### config.mk
export PLATFORM = asap7
export DESIGN_NAME = io_capture_fifo
export DESIGN_NICKNAME = d
export VERILOG_FILES = /design/src/rtl/io_pkg.sv /design/src/rtl/io_sync_fifo.sv /design/src/rtl/io_capture_fifo.sv
export SDC_FILE = /design/constraint.sdc
export NUM_CORES = 1
export LEC_CHECK = 0
export BUFFER_PORTS_ARGS = -buffer_cell BUFx2_ASAP7_75t_R
export CAP_MARGIN = 20
export CORE_UTILIZATION = 45
export CORNER = BC
export CTS_CLUSTER_DIAMETER = 40
export DETAILED_ROUTE_END_ITERATION = 7
export SYNTH_ARGS = -nofsm -noshare
export SYNTH_HDL_FRONTEND = slang
export SYNTH_HIERARCHICAL = 1
export SYNTH_MINIMUM_KEEP_SIZE = 0
export SYNTH_SLANG_ARGS = --single-unit
### constraint.sdc
# times in ps, capacitances in fF
create_clock -name clk -period 650 [get_ports clk]
set_clock_uncertainty 10 [all_clocks]
set_input_delay 32.5 -clock clk [delete_from_list [all_inputs] [get_ports clk]]
set_output_delay 32.5 -clock clk [all_outputs]
set_load 2 [all_outputs]
### src/rtl/io_pkg.sv
// Shared definitions for the CPU output-port capture path.
package io_pkg;

    localparam int unsigned IO_DATA_W = 32;

    typedef enum logic {
        CAP_LEVEL = 1'b0,
        CAP_EDGE  = 1'b1
    } cap_mode_e;

    function automatic bit is_pow2(input int unsigned v);
        return (v >= 2) && ((v & (v - 1)) == 0);
    endfunction

endpackage

### src/rtl/io_sync_fifo.sv
// Single-clock first-word-fall-through FIFO with occupancy count and flush.
module io_sync_fifo
    import io_pkg::*;
#(
    parameter int unsigned DATA_W = IO_DATA_W,
    parameter int unsigned DEPTH  = 16
) (
    input  logic                     clk,
    input  logic                     rst,
    input  logic                     flush,
    input  logic                     push,
    input  logic [DATA_W-1:0]        push_data,
    input  logic                     pop,
    output logic [DATA_W-1:0]        head_data,
    output logic                     full,
    output logic                     empty,
    output logic [$clog2(DEPTH):0]   count
);

    localparam int unsigned AW = $clog2(DEPTH);
    localparam int unsigned CW = AW + 1;

    logic [DATA_W-1:0] mem [DEPTH];
    logic [AW-1:0]     wr_ptr;
    logic [AW-1:0]     rd_ptr;
    logic [CW-1:0]     count_q;
    logic              push_ok;
    logic              pop_ok;

    assign full  = (count_q == CW'(DEPTH));
    assign empty = (count_q == '0);

    // A flush discards any push/pop presented in the same cycle.
    assign pop_ok  = pop  & ~empty & ~flush;
    assign push_ok = push & (~full | pop_ok) & ~flush;

    always_ff @(posedge clk) begin
        if (rst || flush) begin
            wr_ptr  <= '0;
            rd_ptr  <= '0;
            count_q <= '0;
        end else begin
            if (push_ok) wr_ptr <= wr_ptr + AW'(1);
            if (pop_ok)  rd_ptr <= rd_ptr + AW'(1);
            case ({push_ok, pop_ok})
                2'b10:   count_q <= count_q + CW'(1);
                2'b01:   count_q <= count_q - CW'(1);
                default: count_q <= count_q;
            endcase
        end
    end

    always_ff @(posedge clk) begin
        if (!rst && push_ok) mem[wr_ptr] <= push_data;
    end

    // Unreset storage is masked so the head reads zero while empty.
    assign head_data = empty ? '0 : mem[rd_ptr];
    assign count     = count_q;

endmodule

### src/rtl/io_capture_fifo.sv
// Captures CPU output-port writes into a FIFO drained over a valid/ready stream.
module io_capture_fifo
    import io_pkg::*;
#(
    parameter int unsigned DATA_W    = IO_DATA_W,
    parameter int unsigned DEPTH     = 16,
    parameter bit          EDGE_MODE = 1'b1,
    parameter int unsigned OVF_W     = 8
) (
    input  logic                     clk,
    input  logic                     rst,
    input  logic                     io_write,
    input  logic [DATA_W-1:0]        io_data,
    input  logic                     flush,
    output logic                     out_valid,
    output logic [DATA_W-1:0]        out_data,
    input  logic                     out_ready,
    output logic [$clog2(DEPTH):0]   count,
    output logic [OVF_W-1:0]         overflow
);

    logic prev_write;
    logic cap;
    logic pop;
    logic full;
    logic empty;
    logic drop;

    always_ff @(posedge clk) begin
        if (rst) prev_write <= 1'b0;
        else     prev_write <= io_write;
    end

    assign cap = (cap_mode_e'(EDGE_MODE) == CAP_EDGE) ? (io_write & ~prev_write) : io_write;
    assign pop = out_valid & out_ready;

    io_sync_fifo #(
        .DATA_W (DATA_W),
        .DEPTH  (DEPTH)
    ) u_fifo (
        .clk       (clk),
        .rst       (rst),
        .flush     (flush),
        .push      (cap),
        .push_data (io_data),
        .pop       (pop),
        .head_data (out_data),
        .full      (full),
        .empty     (empty),
        .count     (count)
    );

    assign out_valid = ~empty;

    // A capture is lost only when full with no simultaneous pop; flushed captures are not losses.
    assign drop = cap & full & ~pop & ~flush;

    always_ff @(posedge clk) begin
        if (rst)                         overflow <= '0;
        else if (drop && overflow != '1) overflow <= overflow + OVF_W'(1);
    end

endmodule

======== Word level (Yosys, flattened, before mapping) ========
Memory sizes are Yosys's and may differ from the RTL's. A register that Yosys moved wholly into a read port is not among the register bits.
Cells that the tools add are included.
Widths: inputs -> output; s select.
cells by class
  $add $sub $neg .......................... 5
  equality and inequality tests ........... 4
  mux-type cells .......................... 6
  bitwise operators ....................... 15
  reduce and logical (&&, ||, !) cells .... 6
operators with widths
  operator             number
  $mux 32              1
  $pmux 5 s2           1
  $and 1x1->1          9
  $add 4x1->4 const B  2
  $add 8x1->8 const B  1
  $mux 4               2
  $ne 8x8->1 const B   1
  $add 5x1->5 const B  1
  $eq 5x5->1 const B   1
  $logic_not 5->1      1
  $not 1->1            5
  $sub 5x1->5 const B  1
  $eq 2x1->1 const B   1
  $eq 2x2->1 const B   1
  $logic_and 1x1->1    2
  $mux 1               2
  $reduce_bool 2->1    1
  $logic_not 1->1      1
  $logic_or 1x1->1     1
  $or 1x1->1           1
word-level totals
  bits in registers ....................... 22
  bits in writable memories ............... 512
  bits of input ports ..................... 37
  output and inout port bits .............. 46
  memories ................................ 1
memories
  name        words  width  read ports  clocked after Yosys merged registers in  wr ports  line                text
  u_fifo.mem  16     32     1           1                                        1         io_sync_fifo.sv:23  logic [DATA_W-1:0] mem [DEPTH];

======== Depth between registers and ports, before layout ========
Gate-level depths: netlist of the first run.
  depth in word-level cells ............... 11
  mapped depth ............................ 14
  mapped depth without buffers ............ 14

======== By module ========
The synthesis of the first run kept the hierarchy.
modules (own cells, without submodules)
  module           instances  cells an instance  area each (sq um)  sequential area each (sq um)
  io_sync_fifo     1          2830               361.030            154.256
  io_capture_fifo  1          63                 8.106              2.624

======== Worst setup path before layout of the first run ========
Ideal clock, no wire load.
  path type ............................... reg2reg
  start point ............................. reg u_fifo.count_q[2] (netlist: u_fifo/count[2])
  end point ............................... reg u_fifo.count_q[3] (netlist: u_fifo/count[3])
  library setup time ...................... 15.3 ps
  arrival time ............................ 297.5 ps
  data required time ...................... 624.7 ps
  setup slack ............................. 327.2 ps
  stages on the path, launching flop included .. 15
  period minus slack after synthesis ...... 322.8 ps
  path through ............................ DFFHQNx1 AND5x2 INVx3 NAND2x2 INVx2 INVx1 OR3x1 INVx1 FAx1 INVx1 FAx1 INVx1 OA211x2 OAI21x1 AND3x1
on the way
  cells in the longest elaborated chain, start to end .. 10
  elaborated cells on any way between the ends .. 16
  classes of those cells .................. add/sub (2); eq/ne (3); mux (1); bitwise (8); reduce/logical (2)
RTL lines
  element                                                 line                   text
  start: declaration                                      io_sync_fifo.sv:26     logic [CW-1:0] count_q;
  start signal: assignment                                io_sync_fifo.sv:46     2'b10: count_q <= count_q + CW'(1);
  start signal: assignment                                io_sync_fifo.sv:47     2'b01: count_q <= count_q - CW'(1);
  start signal: assignment                                io_sync_fifo.sv:48     default: count_q <= count_q;
  $logic_not 5->1 (*)                                     io_sync_fifo.sv:31     assign empty = (count_q == '0);
  net empty                                               io_capture_fifo.sv:26  logic empty;
  $not 1->1 (*)                                           io_capture_fifo.sv:53  assign out_valid = ~empty;
  net out_valid                                           io_capture_fifo.sv:15  output logic out_valid,
  $and 1x1->1 (*)                                         io_capture_fifo.sv:35  assign pop = out_valid & out_ready;
  net pop                                                 io_capture_fifo.sv:24  logic pop;
  $and 1x1->1 (*) (2 in a row)                            io_sync_fifo.sv:34     assign pop_ok = pop & ~empty & ~flush;
  $or 1x1->1                                              io_sync_fifo.sv:35     assign push_ok = push & (~full | pop_ok) & ~flush;
  $and 1x1->1 (2 in a row)                                io_sync_fifo.sv:35
  $eq 2x1->1 / $eq 2x2->1 (equally long branches)         io_sync_fifo.sv:45     case ({push_ok, pop_ok})
  $pmux 5 s2 / $reduce_bool 2->1 (equally long branches)  -
Mark *: on every way through the listed nets, which the timed path passes. The rest lies on a longest branch.
A chain may end at the register's enable or synchronous reset.

==> results of run 1 <==
==> cell usage after synthesis (all sizes together) <==
master    n
XNOR2     4
OA21    353
NAND2   617
OAI21     6
AND3     10
AO33     32
FA        2
OR4      10
INV     288
AO31      1
AND5      9
AOI21     1
NAND3     1
AO32      1
AND2     41
AO211     2
OR5       3
OR3     144
OR2       7
BUF     253
OA211   260
DFFHQN  538
AO21    162
NOR2    137
AND4      6
AOI211    5
==> sequential cells by signal, summed over array words and instances (netlist names), named ones only <==
name and flops:
u_fifo/mem 512, overflow 8, u_fifo/count 5, u_fifo/rd_ptr 4
u_fifo/wr_ptr 4, prev_write 1
==> how the worst max path moves through the flow <==
stage                     from                to  slack, ps
6_report             flip-flop      out_data[25]        196
4_1_cts              flip-flop      out_data[15]        206
5_1_grt              flip-flop      out_data[22]        187
3_3_place_gp   u_fifo/count[3]  u_fifo/mem[2][3]        253
3_5_place_dp   u_fifo/count[3]  u_fifo/mem[2][3]        255
2_1_floorplan  u_fifo/count[2]   u_fifo/count[3]        327
==> critical path, cell delays in order, from the launching register on <==
cell and delay, ps:
DFFHQNx2 40, BUFx3 35, INVx2 94, OR3x1 54, AO33x2 33, BUFx2 17
==> final cells by class <==
cell class / count / share of cell area [%]
Clock inverter: 6 / 0.1507
Clock buffer: 50 / 3.119
Multi-Input combinational cell: 1814 / 45.74
Timing Repair Buffer: 254 / 5.188
Sequential cell: 538 / 40.55
Tap cell: 263 / 1.982
Inverter: 288 / 3.274
==> power groups by stage <==
stage	Combinational, mW	Sequential (mW)	Clock, mW
floorplan	0.137	1.36	0
global placement	0.165	1.36	0
detailed placement	0.166	1.36	0
CTS	0.183	1.32	0.986
global route	0.190	1.31	1.02
finish	0.182	1.31	0.979
==> what timing repair did <==
item	4_1_cts	5_1_grt
hold buffers	137	0
endpoints found under the setup margin	0	0
hold endpoints to repair	535	0
==> layer usage <==
metal	GRT usage (%)	vias to the layer above	part of all wire, %
M7	0	-	0
M6	0	0	0
M5	1.170	0	1.6
M4	1.462	98	7.4
M3	20.68	1179	48
M2	25.64	14030	43
M1	-	9634	-
==> kinds of logic (layout without fill, tap and decap cells) <==
| family | count (synthesis) | in the layout |
|---|---|---|
| AND/OR/NAND/NOR | 985 | 985 |
| adder cells (fa/ha/maj) | 2 | 2 |
| AO/OA/AOI/OAI | 823 | 823 |
| buffers and inverters | 541 | 598 |
| XOR/XNOR | 4 | 4 |
| flip-flops | 538 | 538 |
==> run_results.csv, run 1 <==
group,metric,value,unit
route,wl_m2,3442,µm
power,p_leak,279.0,nW
floorplanning,io_pins,83,
route,routed-wl-m4,596,µm
worst_setup_path,crit_path_end_kind,"output pin",
sta,finalWorstSetupSlack,196.0,ps
route,viasPerCell,7.761,
worst_setup_path,r2r-start,"u_fifo/count[2]",
layout,area.growth.synth_to_final,4.843,%
yosys,synth_comb_area_leader,"compound AO/OA/AOI/OAI gates",
worst_hold_path,min_path_type,"input port to flip-flop",
worst_setup_path,path_max_fanout,64,
route,ant_nets,0,
route,drt_iter0_markers,747,
placed_design,hpwl,4394,µm
floorplanning,die_height,30.64,µm
placed_design,place_ws,255.0,ps
power,swShare,22.58,%
clock_tree,insertion_delay,79,ps
sta,hold_viol,0,
sta,slew_headroom,13.33,%
yosys,synth_fp_nets,2932,
sta,tns,0,ps
worst_setup_path,worst-setup-path-type,"flip-flop to output pin",
layout,multiInputGateArea,177.0,µm²
layout,antennaDiodeCount,0,
floorplanning,coreArea,809.8,µm²
yosys,syn_avg_cell_area,0.1276,µm²
sta,rsz0062_at_grt,"false",
route,drt_pass1_iterations,4,
sta,tightest_slew,277.3,ps
clock_tree,cts.sinks,538,
yosys,yosys.area.top_type,"DFFHQNx1",
grt,gr-total-overflow,0,
power,seqPwrFrac,53.1,%
clock_tree,htreeDepth,1,
placed_design,portBuffers,82,
clock_tree,clkSlewWorstSetupHoldPaths,15,ps
layout,final_cell_mix,"NAND2x1, DFFHQNx1, OA21x2, INVx1, OA211x2",
run,cap_violations,0,
grt,track_usage,10.10,%
yosys,synth_area,369.1,µm²
yosys,synth-compound-area-share,23.76,%
route,wl_per_cell,2.507,µm
worst_hold_path,hold_end,"u_fifo/mem[10][16]",
yosys,synthCells,2893,
clock_tree,cts_tree,"done",
worst_setup_path,reg2reg_to,"u_fifo/mem[11][23]",
placed_design,place_congestion,0.5523,
power,netSwitchingPower,558.6,µW
route,vias,24940,
layout,fin_util,47.79,%
power,powerDensity,6394,nW/µm²
sta,worst_hold_slack,2.439,ps
yosys,synth-xor-area-share,0.1738,%
layout,final_area,387.0,µm²
clock_tree,clock_path_buffers,3,
clock_tree,cts_made_buffers,30,
layout,n_fill_cell,4081,
floorplanning,rows,105,
yosys,ys_ff_latch,538,
route,drt_drc_violations_left,0,
power,pwr-share-clk,39.6,%
layout,drive_gt1_share,35.25,%
power,finalPower,2.475,mW
placed_design,numPlacedInstances,3020,
grt,grt_pass1_wl,12210,µm
layout,nNetsFinal,2965,
power,vdd_ir_drop_max,0.003300,V
route,wirelength,8054,µm
worst_setup_path,rrSetupSlack,242,ps
route,wl_m3,3883,µm
power,p_int,1.916,mW
clock_tree,root_buffer,"BUFx8",
sta,finalSetupViolCount,0,
worst_setup_path,rr_worst_depth,11,
worst_setup_path,cp.required,608,ps
floorplanning,start_util,45.58,%
worst_hold_path,whs_path_depth,4,
yosys,ys.warnings.count,33,
sta,min_period_over_period,69.85,%
run_status,status,"completed",
clock_tree,cts_setup_buffers,0,
layout,final_common_cell,"NAND2x1",
sta,fmax,2202,MHz
worst_hold_path,hp-start,"io_data[16]",
yosys,synth.distinct_cells,39,
floorplanning,die_w,30.64,µm
grt,grt_max_degree,126,
layout,instances_no_fill,3213,
yosys,ys_top_cells_by_area,"DFFHQNx1, NAND2x1, OA21x2",
sta,finalMaxSlewViolations,0,
yosys,synth_seq_area_share,42.50,%
floorplanning,dieArea,938.8,µm²
grt,first_global_vias,22240,
worst_setup_path,arrival,412,ps
power,power_frac_comb,7.4,%
yosys,synth_top_area_share,42.50,%
sta,period_needed,454.0,ps
placed_design,place_area,364.4,µm²
yosys,synthAdderAreaFrac,0.1106,%
worst_setup_path,setup.worst_path.start_class,"flip-flop",
yosys,synth-simple-area-share,23.67,%
clock_tree,post_cts_resized,0,
layout,regArea,156.9,µm²
No activity file was read; power rests on OpenSTA's default activity.
==> inputs of run 2 (changes only) <==
Clock period 650 ps to 440 ps, I/O delays scaled along.
==> run 2 against run 1 <==
Cell count rose by 1.9%; die area did not move; cell area rose by 1.4%; first-iteration DRC count fell by 14%; combinational power rose by 52%; wire length fell by 3.5%; global-route usage fell by 0.38 points; worst setup slack got worse by 180 ps; flip-flop and latch count did not move; non-clock buffer count rose by 65; critical path type unchanged; critical endpoint is now out_data[16].
==> run_results.csv, run 2 (same netlist as run 1, synthesis figures left out) <==
group,metric,value,unit
run_status,status,"completed",
route,ant_nets,0,
layout,drive_gt1_share,36.59,%
worst_hold_path,min_path_type,"input port to flip-flop",
grt,track_usage,9.723,%
power,vdd_ir_drop_max,0.004192,V
worst_setup_path,worst-setup-path-type,"flip-flop to output pin",
route,drt_drc_violations_left,0,
worst_setup_path,path_max_fanout,114,
route,viasPerCell,7.635,
clock_tree,postCtsHoldBufs,174,
sta,finalMaxSlewViolations,0,
route,wirelength,7769,µm
grt,first_global_vias,22450,
clock_tree,clock_path_buffers,3,
placed_design,numPlacedInstances,3048,
sta,hold_viol,0,
floorplanning,die_height,30.64,µm
layout,fin_util,48.48,%
layout,final_area,392.6,µm²
clock_tree,cts.sinks,538,
layout,n_fill_cell,4120,
floorplanning,coreArea,809.8,µm²
placed_design,hpwl,4602,µm
floorplanning,start_util,45.58,%
worst_setup_path,arrival,395,ps
layout,final_common_cell,"NAND2x1",
clock_tree,insertion_delay,78,ps
floorplanning,dieArea,938.8,µm²
run,cap_violations,0,
sta,min_period_over_period,97.05,%
worst_setup_path,cp.required,408,ps
placed_design,portBuffers,82,
sta,slew_headroom,21.68,%
clock_tree,cts_made_buffers,29,
layout,area.growth.synth_to_final,6.359,%
placed_design,place_ws,88.94,ps
clock_tree,root_buffer,"BUFx8",
grt,grt_max_degree,129,
clock_tree,clkSlewWorstSetupHoldPaths,19,ps
sta,fmax,2342,MHz
placed_design,place_area,367.6,µm²
sta,worst_hold_slack,2.927,ps
sta,finalSetupViolCount,0,
layout,instances_no_fill,3275,
route,wl_per_cell,2.372,µm
worst_setup_path,crit_path_end_kind,"output pin",
sta,finalWorstSetupSlack,12.96,ps
clock_tree,cts_setup_buffers,0,
clock_tree,cts_tree,"done",
route,drt_iter0_markers,640,
layout,final_cell_mix,"NAND2x1, DFFHQNx1, OA21x2, INVx1, OA211x2",
floorplanning,io_pins,83,
sta,rsz0062_at_grt,"false",
power,finalPower,3.641,mW
grt,gr-total-overflow,0,
clock_tree,post_cts_resized,0,
layout,top_register,"u_fifo/mem",
sta,tns,0,ps
route,vias,25010,
layout,nNetsFinal,3029,
floorplanning,rows,105,
layout,multiInputGateArea,177.0,µm²
sta,tightest_slew,250.6,ps
clock_tree,htreeDepth,1,
sta,period_needed,427.0,ps
power,powerDensity,9274,nW/µm²
power,p_leak,286.9,nW
worst_setup_path,setup.worst_path.start_class,"flip-flop",
floorplanning,die_w,30.64,µm
placed_design,place_congestion,0.5453,
layout,largest_reg_flops,512,
layout,antennaDiodeCount,0,
grt,grt_pass1_wl,11920,µm
route,drt_pass1_iterations,4,
layout,regArea,156.9,µm²
## run 2: layout make-up
cell class	count	area share, %
clock buffer	46	3.001
clock inverter	7	0.1448
inverter	288	3.227
multi-input combinational	1814	45.08
sequential	538	39.97
tap	263	1.953
timing repair buffer	319	6.618
## run 2: final timing paths
| kind | from | endpoint | slack, ps | cells after the start |
|---|---|---|---|---|
| min reg2reg | overflow[3] | overflow[3] | 35 | 1 |
| min | io_data[8] | u_fifo/mem[3][8] | 3 | 5 |
| max reg2reg | u_fifo/count[3] | u_fifo/mem[1][16] | 69 | 11 |
| max | flip-flop | out_data[16] | 13 | 5 |
## run 2: critical path, cell delays in order (launching register included)
cell      delay [ps]
DFFHQNx3          89
BUFx24            47
OA211x2           49
OR3x1             24
AO33x2            30
BUFx2             18
## run 2: report_power, final
part           leakage [nW]  internal, mW  switching (mW)
logic                   205         0.161           0.115
registers              70.3          1.90          0.0362
clock network          12.0         0.756           0.669
## run 2: per-layer routing
layer | share of wire, % | global-route usage, % | wire length [µm] | vias to the layer above
M6 | 0 | 0 | 0 | 0
M4 | 7.8 | 1.450 | 608 | 110
M5 | 1.9 | 1.397 | 145 | 0
M3 | 48 | 19.69 | 3695 | 1134
M2 | 43 | 24.67 | 3320 | 14000
M7 | 0 | 0 | 0 | -
M1 | - | - | - | 9760
==> inputs of run 3 (changes only) <==
Settings changed: PLACE_DENSITY set to 0.59.
==> run 3 against run 2 <==
Global-route usage is 0.33 points higher; clock power hardly changed; total power is 1.1% lower; worst hold slack better by 1.0 ps; worst setup slack better by 11 ps; first-iteration DRC count is 1.7% higher; cell area is 0.32% lower; sequential share of layout area is 0.13 points higher; wire length is 3.3% higher; cell count is 0.27% lower; via count is 0.28% lower; register-to-register slack better by 16 ps; largest power group unchanged.
==> run_results.csv, run 3 (same netlist as run 1, synthesis figures left out) <==
group,metric,value,unit
run_status,status,"completed",
worst_hold_path,hold_end,"u_fifo/mem[12][11]",
layout,area.growth.synth_to_final,6.016,%
route,drt_pass1_iterations,4,
layout,drive_gt1_share,36.40,%
floorplanning,die_height,30.64,µm
placed_design,place_area,367.2,µm²
grt,grt_max_degree,65,
route,drt_iter0_markers,651,
clock_tree,cts_made_buffers,29,
route,drt_drc_violations_left,0,
floorplanning,io_pins,83,
placed_design,portBuffers,82,
route,vias,24930,
layout,fin_util,48.32,%
worst_setup_path,worst-setup-path-type,"flip-flop to output pin",
run,cap_violations,0,
grt,first_global_vias,22480,
sta,slew_headroom,48.52,%
placed_design,place_congestion,0.5474,
route,viasPerCell,7.634,
sta,fmax,2404,MHz
clock_tree,insertion_delay,77,ps
worst_setup_path,rrSetupSlack,85,ps
sta,worst_hold_slack,3.936,ps
layout,largest_reg_flops,512,
clock_tree,htreeDepth,1,
power,vdd_ir_drop_max,0.005452,V
placed_design,hpwl,4770,µm
sta,rsz0062_at_grt,"false",
sta,period_needed,416.0,ps
sta,tightest_slew,164.7,ps
grt,grt_pass1_wl,12220,µm
worst_hold_path,min_path_type,"input port to flip-flop",
floorplanning,coreArea,809.8,µm²
power,powerDensity,9199,nW/µm²
clock_tree,cts_tree,"done",
clock_tree,root_buffer,"BUFx8",
worst_setup_path,r2r-start,"u_fifo/count[3]",
layout,final_cell_mix,"NAND2x1, DFFHQNx1, OA21x2, INVx1, OA211x2",
route,wl_per_cell,2.456,µm
floorplanning,dieArea,938.8,µm²
layout,final_area,391.3,µm²
worst_setup_path,cp.required,408,ps
worst_setup_path,arrival,384,ps
sta,finalSetupViolCount,0,
power,finalPower,3.600,mW
sta,min_period_over_period,94.55,%
sta,hold_viol,0,
layout,n_fill_cell,4100,
power,p_leak,285.3,nW
worst_hold_path,hp-start,"io_data[11]",
sta,tns,0,ps
layout,final_common_cell,"NAND2x1",
worst_setup_path,path_max_fanout,61,
floorplanning,die_w,30.64,µm
worst_setup_path,crit_path_end_kind,"output pin",
route,wirelength,8022,µm
worst_setup_path,rr_worst_depth,11,
route,ant_nets,0,
grt,gr-total-overflow,0,
layout,antennaDiodeCount,0,
layout,top_register,"u_fifo/mem",
clock_tree,clock_path_buffers,3,
floorplanning,start_util,45.58,%
clock_tree,clkSlewWorstSetupHoldPaths,18,ps
worst_hold_path,whs_path_depth,5,
sta,finalMaxSlewViolations,0,
worst_setup_path,reg2reg_to,"u_fifo/mem[13][19]",
floorplanning,rows,105,
layout,nNetsFinal,3021,
grt,track_usage,10.06,%
clock_tree,cts.sinks,538,
worst_setup_path,setup.worst_path.start_class,"flip-flop",
clock_tree,cts_setup_buffers,0,
[run 3: changes by cell type in the layout (fill, tap and decap cells not counted), sizes merged]
cell,previous run,this run
BUF,365,356
[run 3: timing repair]
action / 4_1_cts / 5_1_grt
hold buffers: 168 / 0
gates resized for setup: 0 / 0
hold endpoints to repair: 537 / 0
[run 3: area by class of cell]
type | count | area [µm²] | area share (%)
Multi-Input combinational cell | 1814 | 177.0 | 45.23
Sequential cell | 538 | 156.9 | 40.10
Timing Repair Buffer | 311 | 25.19 | 6.438
Inverter | 288 | 12.67 | 3.238
Clock buffer | 45 | 11.33 | 2.895
Tap cell | 263 | 7.669 | 1.960
Clock inverter | 7 | 0.5395 | 0.1378
[run 3: per-layer routing]
layer	vias to the layer above	routed length, µm	track usage (%)	part of all wire (%)
M7	-	0	0	0
M6	0	0	0	0
M5	0	118	1.058	1.5
M4	103	598	1.561	7.5
M3	1145	3776	20.29	47
M2	13940	3528	25.90	44
M1	9743	-	-	-
[run 3: worst max-delay path by stage]
stage	startpoint	to	slack [ps]	depth (start not counted)
2_1_floorplan	u_fifo/count[2]	u_fifo/count[3]	117	14
3_3_place_gp	u_fifo/count[4]	u_fifo/mem[0][21]	102	10
3_5_place_dp	u_fifo/count[0]	u_fifo/mem[0][0]	96	10
4_1_cts	flip-flop	out_data[0]	31	6
5_1_grt	flip-flop	out_data[30]	11	6
6_report	flip-flop	out_data[27]	24	5
[run 3: metrics by stage]
step,setup WS [ps],instances
floorplan,117.2,2893
global placement,102.2,3046
detailed placement,95.97,3046
CTS,31.02,3266
global route,11.20,3266
finish,24.00,3266
[run 3: power breakdown]
part,switching (mW),internal (mW),total [mW]
Clock,0.659,0.727,1.39
Sequential,0.0366,1.90,1.94
Combinational,0.115,0.158,0.273
Total,0.811,2.79,3.60
[run 3: worst max-delay path, cell delays in order (launching register included)]
cell and delay, ps:
DFFHQNx3 87, BUFx6f 38, OA211x2 51, OR3x1 23
AO33x2 31, BUFx2 17
